`config.mk`:
```
export PLATFORM = asap7
export DESIGN_NAME = instr_loader_flat
export DESIGN_NICKNAME = d
export VERILOG_FILES = /design/src/rtl/instr_loader_pkg.sv /design/src/rtl/instr_loader_if.sv /design/src/rtl/instr_loader_buf.sv /design/src/rtl/instr_loader.sv /design/src/flat_wrapper.sv
export SDC_FILE = /design/constraint.sdc
export NUM_CORES = 1
export LEC_CHECK = 0
export ABC_AREA = 1
export BUFFER_PORTS_ARGS = -buffer_cell BUFx2_ASAP7_75t_R
export CAP_MARGIN = 20
export CELL_PAD_IN_SITES_DETAIL_PLACEMENT = 0
export CELL_PAD_IN_SITES_GLOBAL_PLACEMENT = 1
export CORE_MARGIN = 2
export CORE_UTILIZATION = 30
export CORNER = TC
export DETAILED_ROUTE_END_ITERATION = 10
export HOLD_SLACK_MARGIN = 10.0
export PLACE_DENSITY = 0.52
export REMOVE_ABC_BUFFERS = 1
export SYNTH_ARGS = -nofsm -noshare
export SYNTH_HDL_FRONTEND = slang
export SYNTH_HIERARCHICAL = 1
export SYNTH_MINIMUM_KEEP_SIZE = 0
export SYNTH_SLANG_ARGS = --single-unit
```
`constraint.sdc`:
```
# times in ps, capacitances in fF
create_clock -name clk -period 1040 [get_ports clk]
set_clock_uncertainty 5 [all_clocks]
set_input_delay 156 -clock clk [delete_from_list [all_inputs] [get_ports clk]]
set_output_delay 156 -clock clk [all_outputs]
set_load 3 [all_outputs]
```
`src/rtl/instr_loader_pkg.sv`:
```
// Shared types and constants for the instruction loader.
// Provides the FSM state enum, byte/word geometry and the default buffer depth.
package instr_loader_pkg;

  localparam int unsigned DEPTH_DEFAULT  = 32;
  localparam int unsigned BYTES_PER_WORD = 4;
  localparam int unsigned BYTE_W         = 8;
  localparam int unsigned WORD_W         = BYTE_W * BYTES_PER_WORD;
  localparam int unsigned TOTAL_W        = 7;
  localparam int unsigned BCNT_W         = $clog2(BYTES_PER_WORD);

  typedef enum logic [2:0] {
    ST_IDLE    = 3'd0,
    ST_COLLECT = 3'd1,
    ST_BURST   = 3'd2,
    ST_FLUSH   = 3'd3,
    ST_RUN     = 3'd4
  } state_e;

endpackage

```
`src/rtl/instr_loader_if.sv`:
```
// Host-side bus of the instruction loader.
// master: program source / controller (drives start, word_total, byte stream).
// slave : the loader (drives byte_ready, CPU load port, status flags).
interface instr_loader_if import instr_loader_pkg::*; ();

  logic                 start;
  logic [TOTAL_W-1:0]   word_total;
  logic                 byte_valid;
  logic [BYTE_W-1:0]    byte_data;
  logic                 byte_ready;
  logic [WORD_W-1:0]    Instruction;
  logic                 LoadInstructions;
  logic                 cpu_reset;
  logic                 busy;
  logic                 done;
  logic                 err;

  modport master (
    output start, word_total, byte_valid, byte_data,
    input  byte_ready, Instruction, LoadInstructions, cpu_reset, busy, done, err
  );

  modport slave (
    input  start, word_total, byte_valid, byte_data,
    output byte_ready, Instruction, LoadInstructions, cpu_reset, busy, done, err
  );

endinterface

```
`src/rtl/instr_loader_buf.sv`:
```
// Program word buffer: DEPTH x 32, one synchronous write port and a read port
// with one-cycle latency.
// Ports: clk, rst_n (async, resets only the read register), we/wr_addr/wr_data,
//        rd_en/rd_addr, rd_data (registered; zero when rd_en was low).
module instr_loader_buf import instr_loader_pkg::*; #(
  parameter  int unsigned DEPTH = DEPTH_DEFAULT,
  localparam int unsigned AW    = $clog2(DEPTH)
) (
  input  logic              clk,
  input  logic              rst_n,
  input  logic              we,
  input  logic [AW-1:0]     wr_addr,
  input  logic [WORD_W-1:0] wr_data,
  input  logic              rd_en,
  input  logic [AW-1:0]     rd_addr,
  output logic [WORD_W-1:0] rd_data
);

  logic [WORD_W-1:0] mem [DEPTH];

  // Storage, no reset needed.
  always_ff @(posedge clk) begin
    if (we) begin
      mem[wr_addr] <= wr_data;
    end
  end

  // Read register; a same-cycle write to the read address is forwarded so a
  // word completed on the final byte can be presented on the very next cycle.
  always_ff @(posedge clk or negedge rst_n) begin
    if (!rst_n) begin
      rd_data <= '0;
    end else if (rd_en) begin
      rd_data <= (we && (wr_addr == rd_addr)) ? wr_data : mem[rd_addr];
    end else begin
      rd_data <= '0;
    end
  end

endmodule

```
`src/rtl/instr_loader.sv`:
```
// Instruction loader: collects a byte stream (MSB first) into 32-bit words,
// buffers a program of word_total words, then bursts it into the CPU
// instruction memory while holding the CPU in reset, and finally releases it.
// Ports: clk, Reset (async active-low), bus (instr_loader_if.slave).
module instr_loader import instr_loader_pkg::*; #(
  parameter int unsigned DEPTH = DEPTH_DEFAULT
) (
  input  logic          clk,
  input  logic          Reset,
  instr_loader_if.slave bus
);

  localparam int unsigned AW    = $clog2(DEPTH);
  localparam int unsigned PTR_W = AW + 1;

  state_e                   state_q, state_d;
  logic [PTR_W-1:0]         wr_ptr_q, rd_ptr_q, total_q;
  logic [BCNT_W-1:0]        bcnt_q;
  logic [WORD_W-BYTE_W-1:0] asm_q;
  logic                     flush_q;

  logic start_seen, start_bad, start_ok;
  logic accept, word_done, last_word;
  logic byte_ready_d, load_d, cpu_reset_d, busy_d, done_d, err_d, rd_en;
  logic [WORD_W-1:0] rd_data;

  // Start decode: only honoured from IDLE or RUN.
  assign start_seen = bus.start && ((state_q == ST_IDLE) || (state_q == ST_RUN));
  assign start_bad  = start_seen &&
                      ((bus.word_total == '0) || (bus.word_total > TOTAL_W'(DEPTH)));
  assign start_ok   = start_seen && !start_bad;

  // Byte handshake and word completion.
  assign accept    = bus.byte_valid && bus.byte_ready;
  assign word_done = accept && (bcnt_q == BCNT_W'(BYTES_PER_WORD - 1));
  assign last_word = word_done && ((wr_ptr_q + PTR_W'(1)) == total_q);

  // State register.
  always_ff @(posedge clk or negedge Reset) begin
    if (!Reset) begin
      state_q <= ST_IDLE;
    end else begin
      state_q <= state_d;
    end
  end

  // Next-state logic.
  always_comb begin
    state_d = state_q;
    case (state_q)
      ST_IDLE, ST_RUN: if (start_ok)               state_d = ST_COLLECT;
      ST_COLLECT:      if (last_word)              state_d = ST_BURST;
      ST_BURST:        if (rd_ptr_q == total_q)    state_d = ST_FLUSH;
      ST_FLUSH:        if (flush_q)                state_d = ST_RUN;
      default:                                     state_d = ST_IDLE;
    endcase
  end

  // Output decode from the next state, so every flag is registered in step
  // with the state. Buffer read is issued one cycle ahead of each BURST cycle.
  always_comb begin
    byte_ready_d = 1'b0;
    load_d       = 1'b0;
    cpu_reset_d  = 1'b1;
    busy_d       = 1'b0;
    done_d       = 1'b0;
    err_d        = start_bad;
    rd_en        = 1'b0;
    case (state_d)
      ST_COLLECT: begin
        byte_ready_d = 1'b1;
        busy_d       = 1'b1;
      end
      ST_BURST: begin
        load_d = 1'b1;
        busy_d = 1'b1;
        rd_en  = 1'b1;
      end
      ST_FLUSH: busy_d = 1'b1;
      ST_RUN: begin
        cpu_reset_d = 1'b0;
        done_d      = 1'b1;
      end
      default: ;
    endcase
  end

  // Registered outputs.
  always_ff @(posedge clk or negedge Reset) begin
    if (!Reset) begin
      bus.byte_ready       <= 1'b0;
      bus.LoadInstructions <= 1'b0;
      bus.cpu_reset        <= 1'b1;
      bus.busy             <= 1'b0;
      bus.done             <= 1'b0;
      bus.err              <= 1'b0;
    end else begin
      bus.byte_ready       <= byte_ready_d;
      bus.LoadInstructions <= load_d;
      bus.cpu_reset        <= cpu_reset_d;
      bus.busy             <= busy_d;
      bus.done             <= done_d;
      bus.err              <= err_d;
    end
  end

  // Pointers, byte assembly and flush timer. Pointers carry one extra bit so
  // a full DEPTH-word program is distinguishable from an empty one.
  always_ff @(posedge clk or negedge Reset) begin
    if (!Reset) begin
      wr_ptr_q <= '0;
      rd_ptr_q <= '0;
      total_q  <= '0;
      bcnt_q   <= '0;
      asm_q    <= '0;
      flush_q  <= 1'b0;
    end else begin
      flush_q <= (state_q == ST_FLUSH);
      if (start_ok) begin
        wr_ptr_q <= '0;
        rd_ptr_q <= '0;
        bcnt_q   <= '0;
        total_q  <= PTR_W'(bus.word_total);
      end else begin
        if (accept) begin
          bcnt_q <= bcnt_q + BCNT_W'(1);
          asm_q  <= {asm_q[WORD_W-2*BYTE_W-1:0], bus.byte_data};
          if (word_done) begin
            wr_ptr_q <= wr_ptr_q + PTR_W'(1);
          end
        end
        if (rd_en) begin
          rd_ptr_q <= rd_ptr_q + PTR_W'(1);
        end
      end
    end
  end

  instr_loader_buf #(.DEPTH(DEPTH)) u_buf (
    .clk     (clk),
    .rst_n   (Reset),
    .we      (word_done),
    .wr_addr (wr_ptr_q[AW-1:0]),
    .wr_data ({asm_q, bus.byte_data}),
    .rd_en   (rd_en),
    .rd_addr (rd_ptr_q[AW-1:0]),
    .rd_data (rd_data)
  );

  assign bus.Instruction = rd_data;

endmodule

```
`src/flat_wrapper.sv`:
```
// flat-port wrapper written by rule: the top's interface ports become plain ports
module instr_loader_flat import instr_loader_pkg::*;
#(
  parameter int unsigned DEPTH = DEPTH_DEFAULT
)
  (clk, Reset, bus_start, bus_word_total, bus_byte_valid, bus_byte_data, bus_byte_ready, bus_Instruction, bus_LoadInstructions, bus_cpu_reset, bus_busy, bus_done, bus_err);
  instr_loader_if bus_i ();
  input  logic clk;
  input  logic Reset;
  input wire logic [$bits(bus_i.start)-1:0] bus_start;
  input wire logic [$bits(bus_i.word_total)-1:0] bus_word_total;
  input wire logic [$bits(bus_i.byte_valid)-1:0] bus_byte_valid;
  input wire logic [$bits(bus_i.byte_data)-1:0] bus_byte_data;
  output wire logic [$bits(bus_i.byte_ready)-1:0] bus_byte_ready;
  output wire logic [$bits(bus_i.Instruction)-1:0] bus_Instruction;
  output wire logic [$bits(bus_i.LoadInstructions)-1:0] bus_LoadInstructions;
  output wire logic [$bits(bus_i.cpu_reset)-1:0] bus_cpu_reset;
  output wire logic [$bits(bus_i.busy)-1:0] bus_busy;
  output wire logic [$bits(bus_i.done)-1:0] bus_done;
  output wire logic [$bits(bus_i.err)-1:0] bus_err;
  assign bus_i.start = bus_start;
  assign bus_i.word_total = bus_word_total;
  assign bus_i.byte_valid = bus_byte_valid;
  assign bus_i.byte_data = bus_byte_data;
  assign bus_byte_ready = bus_i.byte_ready;
  assign bus_Instruction = bus_i.Instruction;
  assign bus_LoadInstructions = bus_i.LoadInstructions;
  assign bus_cpu_reset = bus_i.cpu_reset;
  assign bus_busy = bus_i.busy;
  assign bus_done = bus_i.done;
  assign bus_err = bus_i.err;
  instr_loader #(.DEPTH(DEPTH)) u_core (.clk(clk), .Reset(Reset), .bus(bus_i));
endmodule
```
==> results list, run 1 <==
- TritonCTS built the clock tree.
* Via Count: 51800
* Total Negative Setup Slacks: 0 ps
* Row Count: 191
* Tightest Pin Transition: 311 ps
- Multi-input gate area in the final layout: 408 um2
- The layout has 12400 filler cells.
- The worst setup path is captured at a flop.
* Unrepaired setup endpoints after global routing: no
* Maximum achievable frequency: 1.62 GHz
- Leakage power of the design: 768 nW
- Post-synthesis to final-layout area growth: 3.47%
- In this run the cell area of the synthesized design comes to 804 um2.
- The share of synthesized area in the top cell type comes to 37.2%.
* H-tree depth: 3
- The clock reaches the later pin of the worst-skew pair after 102 ps.
* Number of top-level pins: 57
- Setup violations remaining at the end of the flow were counted as 0.
* Via-to-Cell Ratio: 7.81
- Final weighted congestion in routability-driven placement: 0.536
- CTS Buf Count: 68
* Number of port buffers: 56
- The top cell types in the final layout, fill and taps aside, are NAND2x1, DFFHQNx1, OA21x2, AOI21x1, AO21x1.
- Die width: 55.8 um
- Root Buffer Master: BUFx16f
- After synthesis, flip-flops and latches occupy 41.2% of the total area.
- Number of hold violations in the final report: 0
- For this block, the initial DRC count from the detailed router was 679.
* Mean routed wirelength per cell: 3.25 um
- The worst path needs 616 ps of the cycle, external delays included.
- Synth warnings: 34
- The sequential cells in the finished layout cover a total of 331 um2.
- Effective utilization at floorplan: 30.2%
* Areal power density over the cells: 6060 mW/mm2
- For this design, the CTS-stage hold fixing added 0 buffers.
* Total of cells resized after clock tree synthesis: 0
- Per-instance average area after synthesis: 0.129 um2
- Fraction of final layout cells sized beyond drive strength 1: 19.9%
- Buffers added to address setup during post-CTS repair amount to 0.
- The tool flagged a number of max-cap violations equal to 0.
- CP max stage delay: 96 ps
- Post-DP Area: 794 um2
- Layout Nets: 6020
- For the worst setup path, the data required time is 1108 ps.
* Leftover overflow at the end of global routing: 0
* Worst path slowest cell: BUFx3
* Data arrival, critical path: 684 ps
* Cell-by-cell trace of the critical path: INVx4, BUFx3, BUFx3, OA21x2, OAI21x1, NAND2x1, NAND2x1, NAND2x1, NAND2x1, AOI21x1
- After detailed routing, the total wire length is 21.6 mm.
- Along the worst path, the maximum fanout reaches 58.
- Flops & latches, synth: 1109
- Clock tree buffer depth: 3
- Area of the core: 0.00267 mm2
* Clock Sinks: 1109
* Drc violations: 0
- Launching element type of the critical path: flop
- Leaving out fill and tap cells, the most frequent cell in the layout is NAND2x1.
- Half-perimeter wire length after detailed placement: 11.9 mm
* Most frequent cell on the critical path: NAND2x1
- Design Area, Final: 831 um2
* Final period util: 59.2%
- Global routing used 8.14% of the available tracks.
* Cell type with the largest total area after synthesis: DFFHQNx1
- The first global-routing pass estimated 30.5 mm of wire.
* First drt pass iteration count: 4
* Via count of the first global-routing pass: 45100
- Die outline area: 0.00311 mm2
- Maximum number of pins on one net before global-route repair: 99
* Type of the worst min-delay path: flop to flop
- Once detail routing completed, the nets flagged for antenna violations numbered 0.
- Final design utilization: 31.2%
- The final max-slew violation count is 0.
* Number of diodes added for antenna fixing: 0
- The flow ran to the end, and the final reports show no timing, DRC or antenna violations.
- Worst slew margin relative to its limit: 2.91%
- After synthesis, the cell types taking the most area are DFFHQNx1, NAND2x1, AOI21x1.
- Library cells used by synthesis: 37
- Clock-pin slew was measured on the worst setup and hold paths at 15 ps.
- Critical path class: flop to flop
- IR analysis of the VDD net gives a maximum drop of 2140 uV.
- The die is 55.8 um tall.
* Post-Synthesis Cells: 6226
[report_power, final]
group          switching, W  leakage, nW  internal [W]
combinational       0.00133          477      0.000736
sequential         0.000128          235       0.00161
clock              0.000488         56.7      0.000740
[routing by layer]
layer	GRT usage, %	wire [um]	vias to the layer above
M1	-	-	19600
M2	21.3	10200	30500
M3	16.2	10200	1601
M4	1.12	957	143
M5	0.892	222	0
M6	0	0	0
M7	0	0	-
[cell families after synthesis]
family,after synthesis,synth area share [%]
xor gates and xnor gates,23,0.466
AOI/OAI and AO/OA,2315,30.4
other,2,0.0109
buffers and inverters,975,8.00
DFF,1109,41.2
and+or+nand+nor,1802,20.0
[Yosys cell counts]
master and instances:
AND2x2 34, AND2x4 2, AND3x1 27, AND4x1 1
AND4x2 1, AO21x1 474, AO22x1 1, AOI211x1 1
AOI21x1 751, BUFx12f 3, BUFx2 310, BUFx3 152
BUFx4 7, BUFx4f 27, BUFx5 16, BUFx6f 16
DFFASRHQNx1 85, DFFHQNx1 1024, INVx1 437, INVx2 6
INVx4 1, NAND2x1 1234, NAND2x2 34, NAND3x1 3
NOR2x1 458, NOR2x2 4, NOR3x1 1, OA21x2 817
OAI21x1 271, OR2x2 1, OR2x4 1, OR3x1 1
TIEHIx1 2, XNOR2x1 2, XNOR2x2 5, XOR2x1 2
XOR2x2 14
[state kept, by name, indices dropped and copies added (netlist names), 2 cells and up]
name                  cells
u_core/asm_q             24
u_core/u_buf/mem       1024
u_core/wr_ptr_q           6
u_core/state_q            2
u_core/total_q            6
u_core/bcnt_q             2
u_core/u_buf/rd_data     32
u_core/rd_ptr_q           6
[final timing paths]
kind	from	endpoint	slack (ps)	cells after the start
worst max-delay path	u_core/rd_ptr_q[1]$_DFFE_PN0P_	u_core/u_buf/rd_data[5]$_DFF_PN0_	424	10
worst min-delay path	u_core/u_buf/mem[25][6]$_DFFE_PP_	u_core/u_buf/mem[25][6]$_DFFE_PP_	60	2
max in group asynchronous	Reset	u_core/bus.cpu_reset$_DFF_PN1_	826	2
min in group asynchronous	Reset	u_core/u_buf/rd_data[28]$_DFF_PN0_	66	1
worst max register to register	u_core/rd_ptr_q[1]$_DFFE_PN0P_	u_core/u_buf/rd_data[5]$_DFF_PN0_	424	10
worst min register to register	u_core/u_buf/mem[25][6]$_DFFE_PP_	u_core/u_buf/mem[25][6]$_DFFE_PP_	60	2
[critical path, delay by kind of cell, from the launching register on]
| kind | cells | cell delay, ps |
|---|---|---|
| and+or+nand+nor | 4 | 67 |
| DFF | 1 | 89 |
| buffers and inverters | 3 | 269 |
| AOI/OAI and AO/OA | 3 | 73 |
[through the flow]
step	setup slack [ps]	instances	power, W	hold WS (ps)
2_1_floorplan	-3589	5778	0.00402	54.9
3_3_place_gp	382	6504	0.00386	59.6
3_5_place_dp	392	6504	0.00386	59.5
4_1_cts	435	6629	0.00508	48.0
5_1_grt	393	6631	0.00523	54.8
6_report	424	6631	0.00503	60.0
[layout make-up]
class                   instances  area share [%]
clock inverters                12           0.182
repair buffers                153            1.84
inverters                     444            2.42
well taps                     575            2.02
tie cells                      85           0.447
clock buffers                 113            4.19
flip-flops and latches       1109            39.8
multi-input cells            4140            49.1
Note: power is estimated with default switching activity, not from simulation.
==> run 2: changes to the inputs <==
Settings changed: PLACE_DENSITY 0.52 to 0.54.
Clock period 1040 ps to 493 ps, I/O delays scaled along.
==> results list, run 2 (synthesis gave the netlist of run 1 again) <==
- CTS Buf Count: 68 (unchanged)
* Most common library cell in the layout ignoring fill and taps: NAND2x1 (unchanged)
* First drt pass iteration count: 6 (was 4)
- Final weighted congestion in routability-driven placement: 0.549 (was 0.536)
* Areal power density over the cells: 12600 mW/mm2 (was 6060 mW/mm2)
- The peak clock frequency supported by timing is 2.23 GHz (was 1.62 GHz).
* Max Cap Viol: 0 (unchanged)
- The path depth of the worst reg2reg path was 10 (unchanged).
- Required time at the endpoint of the critical path: 570 ps (was 1108 ps)
- The measured slew at the worst slew-check pin is 241 ps (was 311 ps).
- The number of buffers inserted for hold repair after clock tree synthesis was 24 (was 0).
- Layout Nets: 6172 (was 6020)
* Total Negative Setup Slacks: 0 ps (unchanged)
- The number of hold violations in the final report was 0 (unchanged).
- The post-placement setup slack came to 50.2 ps (was 392 ps).
- The total core area came to 0.00267 mm2 (unchanged).
- Number of setup buffers added after CTS: 0 (unchanged)
- Number of top-level pins: 57 (unchanged)
- Storage element area: 331 um2 (unchanged)
- The shortest period the worst path allows was 449 ps (was 616 ps).
- Fraction of final layout cells sized beyond drive strength 1: 21.8% (was 19.9%)
* Launching element type of the critical path: flop (unchanged)
- Multi-input gate area in the final layout: 408 um2 (unchanged)
* Kind of end point of the critical path: flop (unchanged)
* Via-to-Cell Ratio: 7.83 (was 7.81)
* Data arrival, critical path: 526 ps (was 684 ps)
* Run status: finished, final reports clean (unchanged)
* Total net switching power: 0.00415 W (was 0.00195 W)
- The effective utilization at floorplan came to 30.2% (unchanged).
- The relative contribution of combinational cells to total power is 41.2% (was 41.1%).
- The final clock period utilization by the worst path is 91.1% (was 59.2%).
- Post-synthesis to final-layout area growth: 5.74% (was 3.47%)
* Number of diodes added for antenna fixing: 0 (unchanged)
* Violation count after the first detailed-routing iteration: 743 (was 679)
- The internal cell power came to 0.00658 W (was 0.00309 W).
- CTS tree: done (unchanged)
- Worst hold path cell count: 3 (was 2)
* Number of port buffers: 56 (unchanged)
* Leakage power of the design: 806 nW (was 768 nW)
- Worst slew margin relative to its limit: 24.6% (was 2.91%)
- The first-pass GRT wire length was 31.3 mm (was 30.5 mm).
- The die area was 0.00311 mm2 (unchanged).
* H-tree depth: 3 (unchanged)
* Worst-path fanout max: 24 (was 58)
* Via count of the first global-routing pass: 46100 (was 45100)
* Mean routed wirelength per cell: 3.26 um (was 3.25 um)
* Leading registers by flop count: u_core/u_buf/mem (1024), u_core/u_buf/rd_data (32), u_core/asm_q (24) (unchanged)
* Clock tree buffer depth: 3 (unchanged)
- GR Util All Layers: 8.35% (was 8.14%)
- FF-to-FF Start: u_core/bus.byte_ready$_DFF_PN0_ (was u_core/rd_ptr_q[1]$_DFFE_PN0P_)
- Via Count: 53100 (was 51800)
* Max FFs per register: 1024 (unchanged)
- The sum of routed wire segments on M2 was 10.5 mm (was 10.2 mm).
* Post-CTS clock slew at the launch and capture registers of the worst setup and hold paths: 15 ps (about the same)
* Fill cell instance count of the final layout: 12300 (was 12400)
* Cell count after placement: 6634 (was 6504)
* Leftover overflow at the end of global routing: 0 (unchanged)
- Unrepaired setup endpoints after global routing: no (unchanged)
- # setup viols final: 0 (unchanged)
- Die width: 55.8 um (unchanged)
- The class of the worst hold path is input port to flop (was flop to flop).
- The non-filler instance count after layout came to 6782 (was 6631).
- The final HPWL from detailed placement is 13.2 mm (was 11.9 mm).
- The slack of the worst reg-to-reg path was 44 ps (was 424 ps).
* Routed wire length on M4: 939 um (was 957 um)
- The maximum vdd drop is 4100 uV (was 2140 uV).
- Reg with most FFs: u_core/u_buf/mem (unchanged)
- The maximum number of pins on one net before global-route repair is 71 (was 99).
- Y dimension of the die: 55.8 um (unchanged)
* Row Count: 191 (unchanged)
- The remaining routing DRC violations was 0 (unchanged).
- The start point of the worst min-delay path was bus_byte_data[2] (was u_core/u_buf/mem[25][6]$_DFFE_PP_).
- FF-to-FF End: u_core/u_buf/mem[17][8]$_DFFE_PP_ (was u_core/u_buf/rd_data[5]$_DFF_PN0_)
- The switching part of the total power is 38.6% (was 38.7%).
- Worst Hold Endpoint: u_core/u_buf/rd_data[2]$_DFF_PN0_ (was u_core/u_buf/mem[25][6]$_DFFE_PP_)
* Final-report max-slew violation count: 0 (unchanged)
* Routed wl M3: 10.5 mm (was 10.2 mm)
- Worst skew pair latency: 102 ps (about the same)
- Clock network power share: 24.6% (was 24.4%)
- Root Buffer Master: BUFx16f (unchanged)
* Final worst slack: 44.1 ps (was 424 ps)
- Most used cells in the layout excluding fill and tap cells: NAND2x1, DFFHQNx1, OA21x2, AOI21x1, AO21x1 (unchanged).
* Sequential fraction of design power: 34.2% (was 34.5%)
- The total detailed-routing wirelength was 22.1 mm (was 21.6 mm).
- The clock sink count was 1109 (unchanged).
- Antenna violation net count after detailed routing: 0 (unchanged)
* Critical path class: flop to flop (unchanged)
==> run 2: metal layers <==
metal | vias up | part of all wire, % | GRT usage, %
M1 | 19900 | - | -
M2 | 31400 | 47 | 21.8
M3 | 1660 | 47 | 16.7
M4 | 142 | 4.2 | 0.946
M5 | 2 | 1.1 | 0.944
M6 | 0 | 0 | 0
M7 | - | 0 | 0
==> run 2: metrics by stage <==
step	cell area (um2)	power, W	hold slack, ps	utilization [%]
2_1_floorplan	763	0.00715	42.3	-
3_3_place_gp	811	0.00820	59.6	30.4
3_5_place_dp	811	0.00819	59.4	30.4
4_1_cts	850	0.0108	10.5	31.9
5_1_grt	850	0.0111	22.4	31.9
6_report	850	0.0107	31.8	31.9
==> run 2: how the worst max path moves through the flow <==
stage                               startpoint                                  to  depth (start not counted)
5_1_grt         u_core/wr_ptr_q[0]$_DFFE_PN0P_   u_core/u_buf/rd_data[4]$_DFF_PN0_                         11
3_3_place_gp                    bus_byte_valid   u_core/u_buf/mem[17][8]$_DFFE_PP_                         10
4_1_cts         u_core/wr_ptr_q[0]$_DFFE_PN0P_   u_core/u_buf/rd_data[1]$_DFF_PN0_                         11
3_5_place_dp    u_core/wr_ptr_q[0]$_DFFE_PN0P_   u_core/u_buf/rd_data[1]$_DFF_PN0_                         11
2_1_floorplan   u_core/rd_ptr_q[0]$_DFFE_PN0P_  u_core/u_buf/rd_data[25]$_DFF_PN0_                          9
6_report       u_core/bus.byte_ready$_DFF_PN0_   u_core/u_buf/mem[17][8]$_DFFE_PP_                         10
==> run 2: critical path, stage by stage (launching register included) <==
cell         delay, ps
DFFASRHQNx1         60
INVx2               15
AND2x4              22
NAND2x1             16
INVx1               43
AND3x1              60
BUFx3               45
NAND2x2             29
BUFx6f              36
NAND2x1             28
OA21x2              25
==> run 2: power groups by stage <==
stage,clock network [W],registers [W],logic (W)
floorplan,0,0.00373,0.00342
global placement,0,0.00377,0.00443
detailed placement,0,0.00376,0.00443
CTS,0.00267,0.00368,0.00445
global route,0.00275,0.00369,0.00467
finish,0.00264,0.00367,0.00442
==> run 2: final cells by class <==
cell class,instances,share of cell area (%)
repair buffers,305,3.83
clock buffers,106,4.13
inverters,444,2.37
flip-flops and latches,1109,38.9
tie cells,85,0.438
well taps,575,1.97
clock inverters,18,0.268
multi-input cells,4140,48.1
==> run 3: changes to the inputs <==
Settings changed: CORE_UTILIZATION 30 to 35, PLACE_DENSITY 0.54 to 0.61.
==> results list, run 3 (synthesis gave the netlist of run 1 again) <==
* Reg with most FFs: u_core/u_buf/mem (unchanged)
- The static power due to leakage is 803 nW (was 806 nW).
- H-tree depth: 3 (unchanged)
* Total net switching power: 0.00405 W (was 0.00415 W)
- Required time at the endpoint of the critical path: 561 ps (was 570 ps)
* Sequential fraction of design power: 34.3% (was 34.2%)
- Worst setup path endpoint: u_core/u_buf/rd_data[5]$_DFF_PN0_ (was u_core/u_buf/mem[17][8]$_DFFE_PP_)
- The root cell of the clock tree was BUFx16f (unchanged).
* Clock Sinks: 1109 (unchanged)
- The layout overhead on the synthesized area came to 4.86% (was 5.74%).
- The relative contribution of combinational cells to total power is 41.2% (about the same).
* Number of hold violations in the final report: 0 (unchanged)
* Effective utilization at floorplan: 35.3% (was 30.2%)
* Number of setup buffers added after CTS: 0 (unchanged)
- The clock latency reported for the late side of the worst-skew pair is 99 ps (was 102 ps).
* Largest vdd supply drop: 5110 uV (was 4100 uV)
* CTS tree: done (unchanged)
* Post-CTS clock slew at the launch and capture registers of the worst setup and hold paths: 16 ps (was 15 ps)
- The die area was 0.00270 mm2 (was 0.00311 mm2).
* GR Util All Layers: 9.02% (was 8.35%)
* Kind of end point of the critical path: flop (unchanged)
* First drt pass iteration count: 4 (was 6)
* Max Cap Viol: 0 (unchanged)
- The switching part of the total power came to 37.9% (was 38.6%).
* Global-route wire length before repair: 29.8 mm (was 31.3 mm)
- # setup viols final: 0 (unchanged)
* Worst slew margin relative to its limit: 7.45% (was 24.6%)
- Final period util: 92.5% (was 91.1%)
- The number of routed nets with antenna violations is 0 (unchanged).
- The category of the most critical setup path was flop to flop (unchanged).
* Violation count after the first detailed-routing iteration: 793 (was 743)
* Data arrival, critical path: 525 ps (was 526 ps)
- Fraction of final layout cells sized beyond drive strength 1: 21.2% (was 21.8%)
- The final max-slew violation count came to 0 (unchanged).
* Leftover overflow at the end of global routing: 0 (unchanged)
* Tightest Pin Transition: 296 ps (was 241 ps)
* Type of the worst min-delay path: input port to asynchronous set/reset pin (was input port to flop)
- Run status: finished, final reports clean (unchanged)
* Final worst slack: 36.7 ps (was 44.1 ps)
- Gates resized during post-CTS repair numbered 0.
* Drc violations: 0 (unchanged)
* FF-to-FF End: u_core/u_buf/rd_data[5]$_DFF_PN0_ (was u_core/u_buf/mem[17][8]$_DFFE_PP_)
* Clock tree buffer depth: 3 (unchanged)
- The largest driver fanout on the critical path came to 95 (was 24).
- Final weighted congestion in routability-driven placement: 0.549 (about the same)
- Max FFs per register: 1024 (unchanged)
- Via Count: 53200 (was 53100)
- The shortest period the worst path allows was 456 ps (was 449 ps).
* Areal power density over the cells: 12700 mW/mm2 (was 12600 mW/mm2)
- Most used cells in the layout excluding fill and tap cells: NAND2x1, DFFHQNx1, OA21x2, AOI21x1, AO21x1 (unchanged)
- Row Count: 176 (was 191)
* Final design utilization: 37.1% (was 31.9%)
- The clock buffer count from CTS came to 66 (was 68).
- The horizontal die dimension came to 51.9 um (was 55.8 um).
- The final HPWL from detailed placement came to 12.0 mm (was 13.2 mm).
* Via-to-Cell Ratio: 8.06 (was 7.83)
* Flop2flop setup slack: 37 ps (was 44 ps)
* Cell internal power dissipation: 0.00663 W (was 0.00658 W)
- The final routed wire length divided by cell count came to 3.16 um (was 3.26 um).
* Number of diodes added for antenna fixing: 0 (unchanged)
- Most common library cell in the layout ignoring fill and taps: NAND2x1 (unchanged)
- Detailed Route WL: 20.9 mm (was 22.1 mm)
- The path depth of the worst reg2reg path is 9 (was 10).
* Number of port buffers: 56 (unchanged)
- Maximum number of pins on one net before global-route repair: 96 (was 71)
- The number of nets in the layout is 6125 (was 6172).
* Y dimension of the die: 51.9 um (was 55.8 um)
* Pre-CTS worst setup slack: 78.4 ps (was 50.2 ps)
- Area of the core: 0.00227 mm2 (was 0.00267 mm2)
- Unrepaired setup endpoints after global routing: no (unchanged)
- FF-to-FF Start: u_core/rd_ptr_q[1]$_DFFE_PN0P_ (was u_core/bus.byte_ready$_DFF_PN0_)
- Launching element type of the critical path: flop (unchanged)
* Number of top-level pins: 57 (unchanged)
* Origin of the worst setup path: u_core/rd_ptr_q[1]$_DFFE_PN0P_ (was u_core/bus.byte_ready$_DFF_PN0_)
- Maximum achievable frequency: 2.19 GHz (was 2.23 GHz)
* Clock network power share: 24.5% (was 24.6%)
- Leading registers by flop count: u_core/u_buf/mem (1024), u_core/u_buf/rd_data (32), u_core/asm_q (24) (unchanged).
* Via count of the first global-routing pass: 45600 (was 46100)
-- run 3: cell count changes in the layout (fill, tap and decap cells not counted), sizes merged --
cell / change
INV: -10
CKINVDC: -2
BUF: -37
-- run 3: area by class of cell --
cell class / count / area, um2
clock buffers: 114 / 36.1
clock inverters: 6 / 0.583
fillers: 10800 / 1430
inverters: 444 / 20.1
multi-input cells: 4140 / 408
flip-flops and latches: 1109 / 331
well taps: 441 / 12.9
tie cells: 85 / 3.72
repair buffers: 260 / 30.1
-- run 3: worst min path at each step --
stage	slack (ps)	start	end	cells past startpoint
floorplan	42	Reset	u_core/bus.cpu_reset$_DFF_PN1_	0
global placement	60	u_core/u_buf/mem[4][4]$_DFFE_PP_	u_core/u_buf/mem[4][4]$_DFFE_PP_	2
detailed placement	59	u_core/u_buf/mem[12][0]$_DFFE_PP_	u_core/u_buf/mem[12][0]$_DFFE_PP_	2
CTS	11	bus_byte_valid	u_core/bcnt_q[0]$_DFFE_PN0P_	4
global route	21	bus_byte_valid	u_core/bcnt_q[0]$_DFFE_PN0P_	4
finish	25	Reset	u_core/bus.cpu_reset$_DFF_PN1_	4
-- run 3: what timing repair did --
| item | in CTS | in global routing |
|---|---|---|
| endpoints found under the setup margin | 0 | 0 |
| endpoints found under the hold margin | 33 | 0 |
| hold buffers | 17 | 0 |
-- run 3: power groups by stage --
stage | logic [W] | clock network, W | registers, W
5_1_grt | 0.00463 | 0.00272 | 0.00369
2_1_floorplan | 0.00342 | 0 | 0.00373
3_3_place_gp | 0.00438 | 0 | 0.00376
3_5_place_dp | 0.00438 | 0 | 0.00376
4_1_cts | 0.00440 | 0.00264 | 0.00367
6_report | 0.00440 | 0.00262 | 0.00367
-- run 3: worst max-delay path, cell delays in order (launching register included) --
cell	delay, ps
DFFASRHQNx1	87
INVx4	37
BUFx24	47
NAND2x1	52
AOI21x1	21
AOI21x1	18
NAND2x1	16
NAND2x1	17
NAND2x1	16
AOI21x1	14
-- run 3: per-layer routing --
| metal | global-route usage [%] | up-vias | wire [um] |
|---|---|---|---|
| M6 | 0 | 0 | 0 |
| M4 | 1.30 | 148 | 1170 |
| M1 | - | 19800 | - |
| M5 | 0.924 | 2 | 192 |
| M3 | 18.1 | 1936 | 9990 |
| M2 | 23.3 | 31300 | 9510 |
| M7 | 0 | - | 0 |
-- run 3: per-stage QoR --
step | cell area (um2) | total power (W) | setup TNS (ps) | hold slack, ps | std cells
2_1_floorplan | 763 | 0.00715 | -136643 | 42.3 | 5778
3_3_place_gp | 805 | 0.00814 | 0 | 59.5 | 6462
3_5_place_dp | 805 | 0.00814 | 0 | 59.3 | 6462
4_1_cts | 843 | 0.0107 | 0 | 11.4 | 6599
5_1_grt | 843 | 0.0110 | 0 | 20.9 | 6599
6_report | 843 | 0.0107 | 0 | 25.4 | 6599
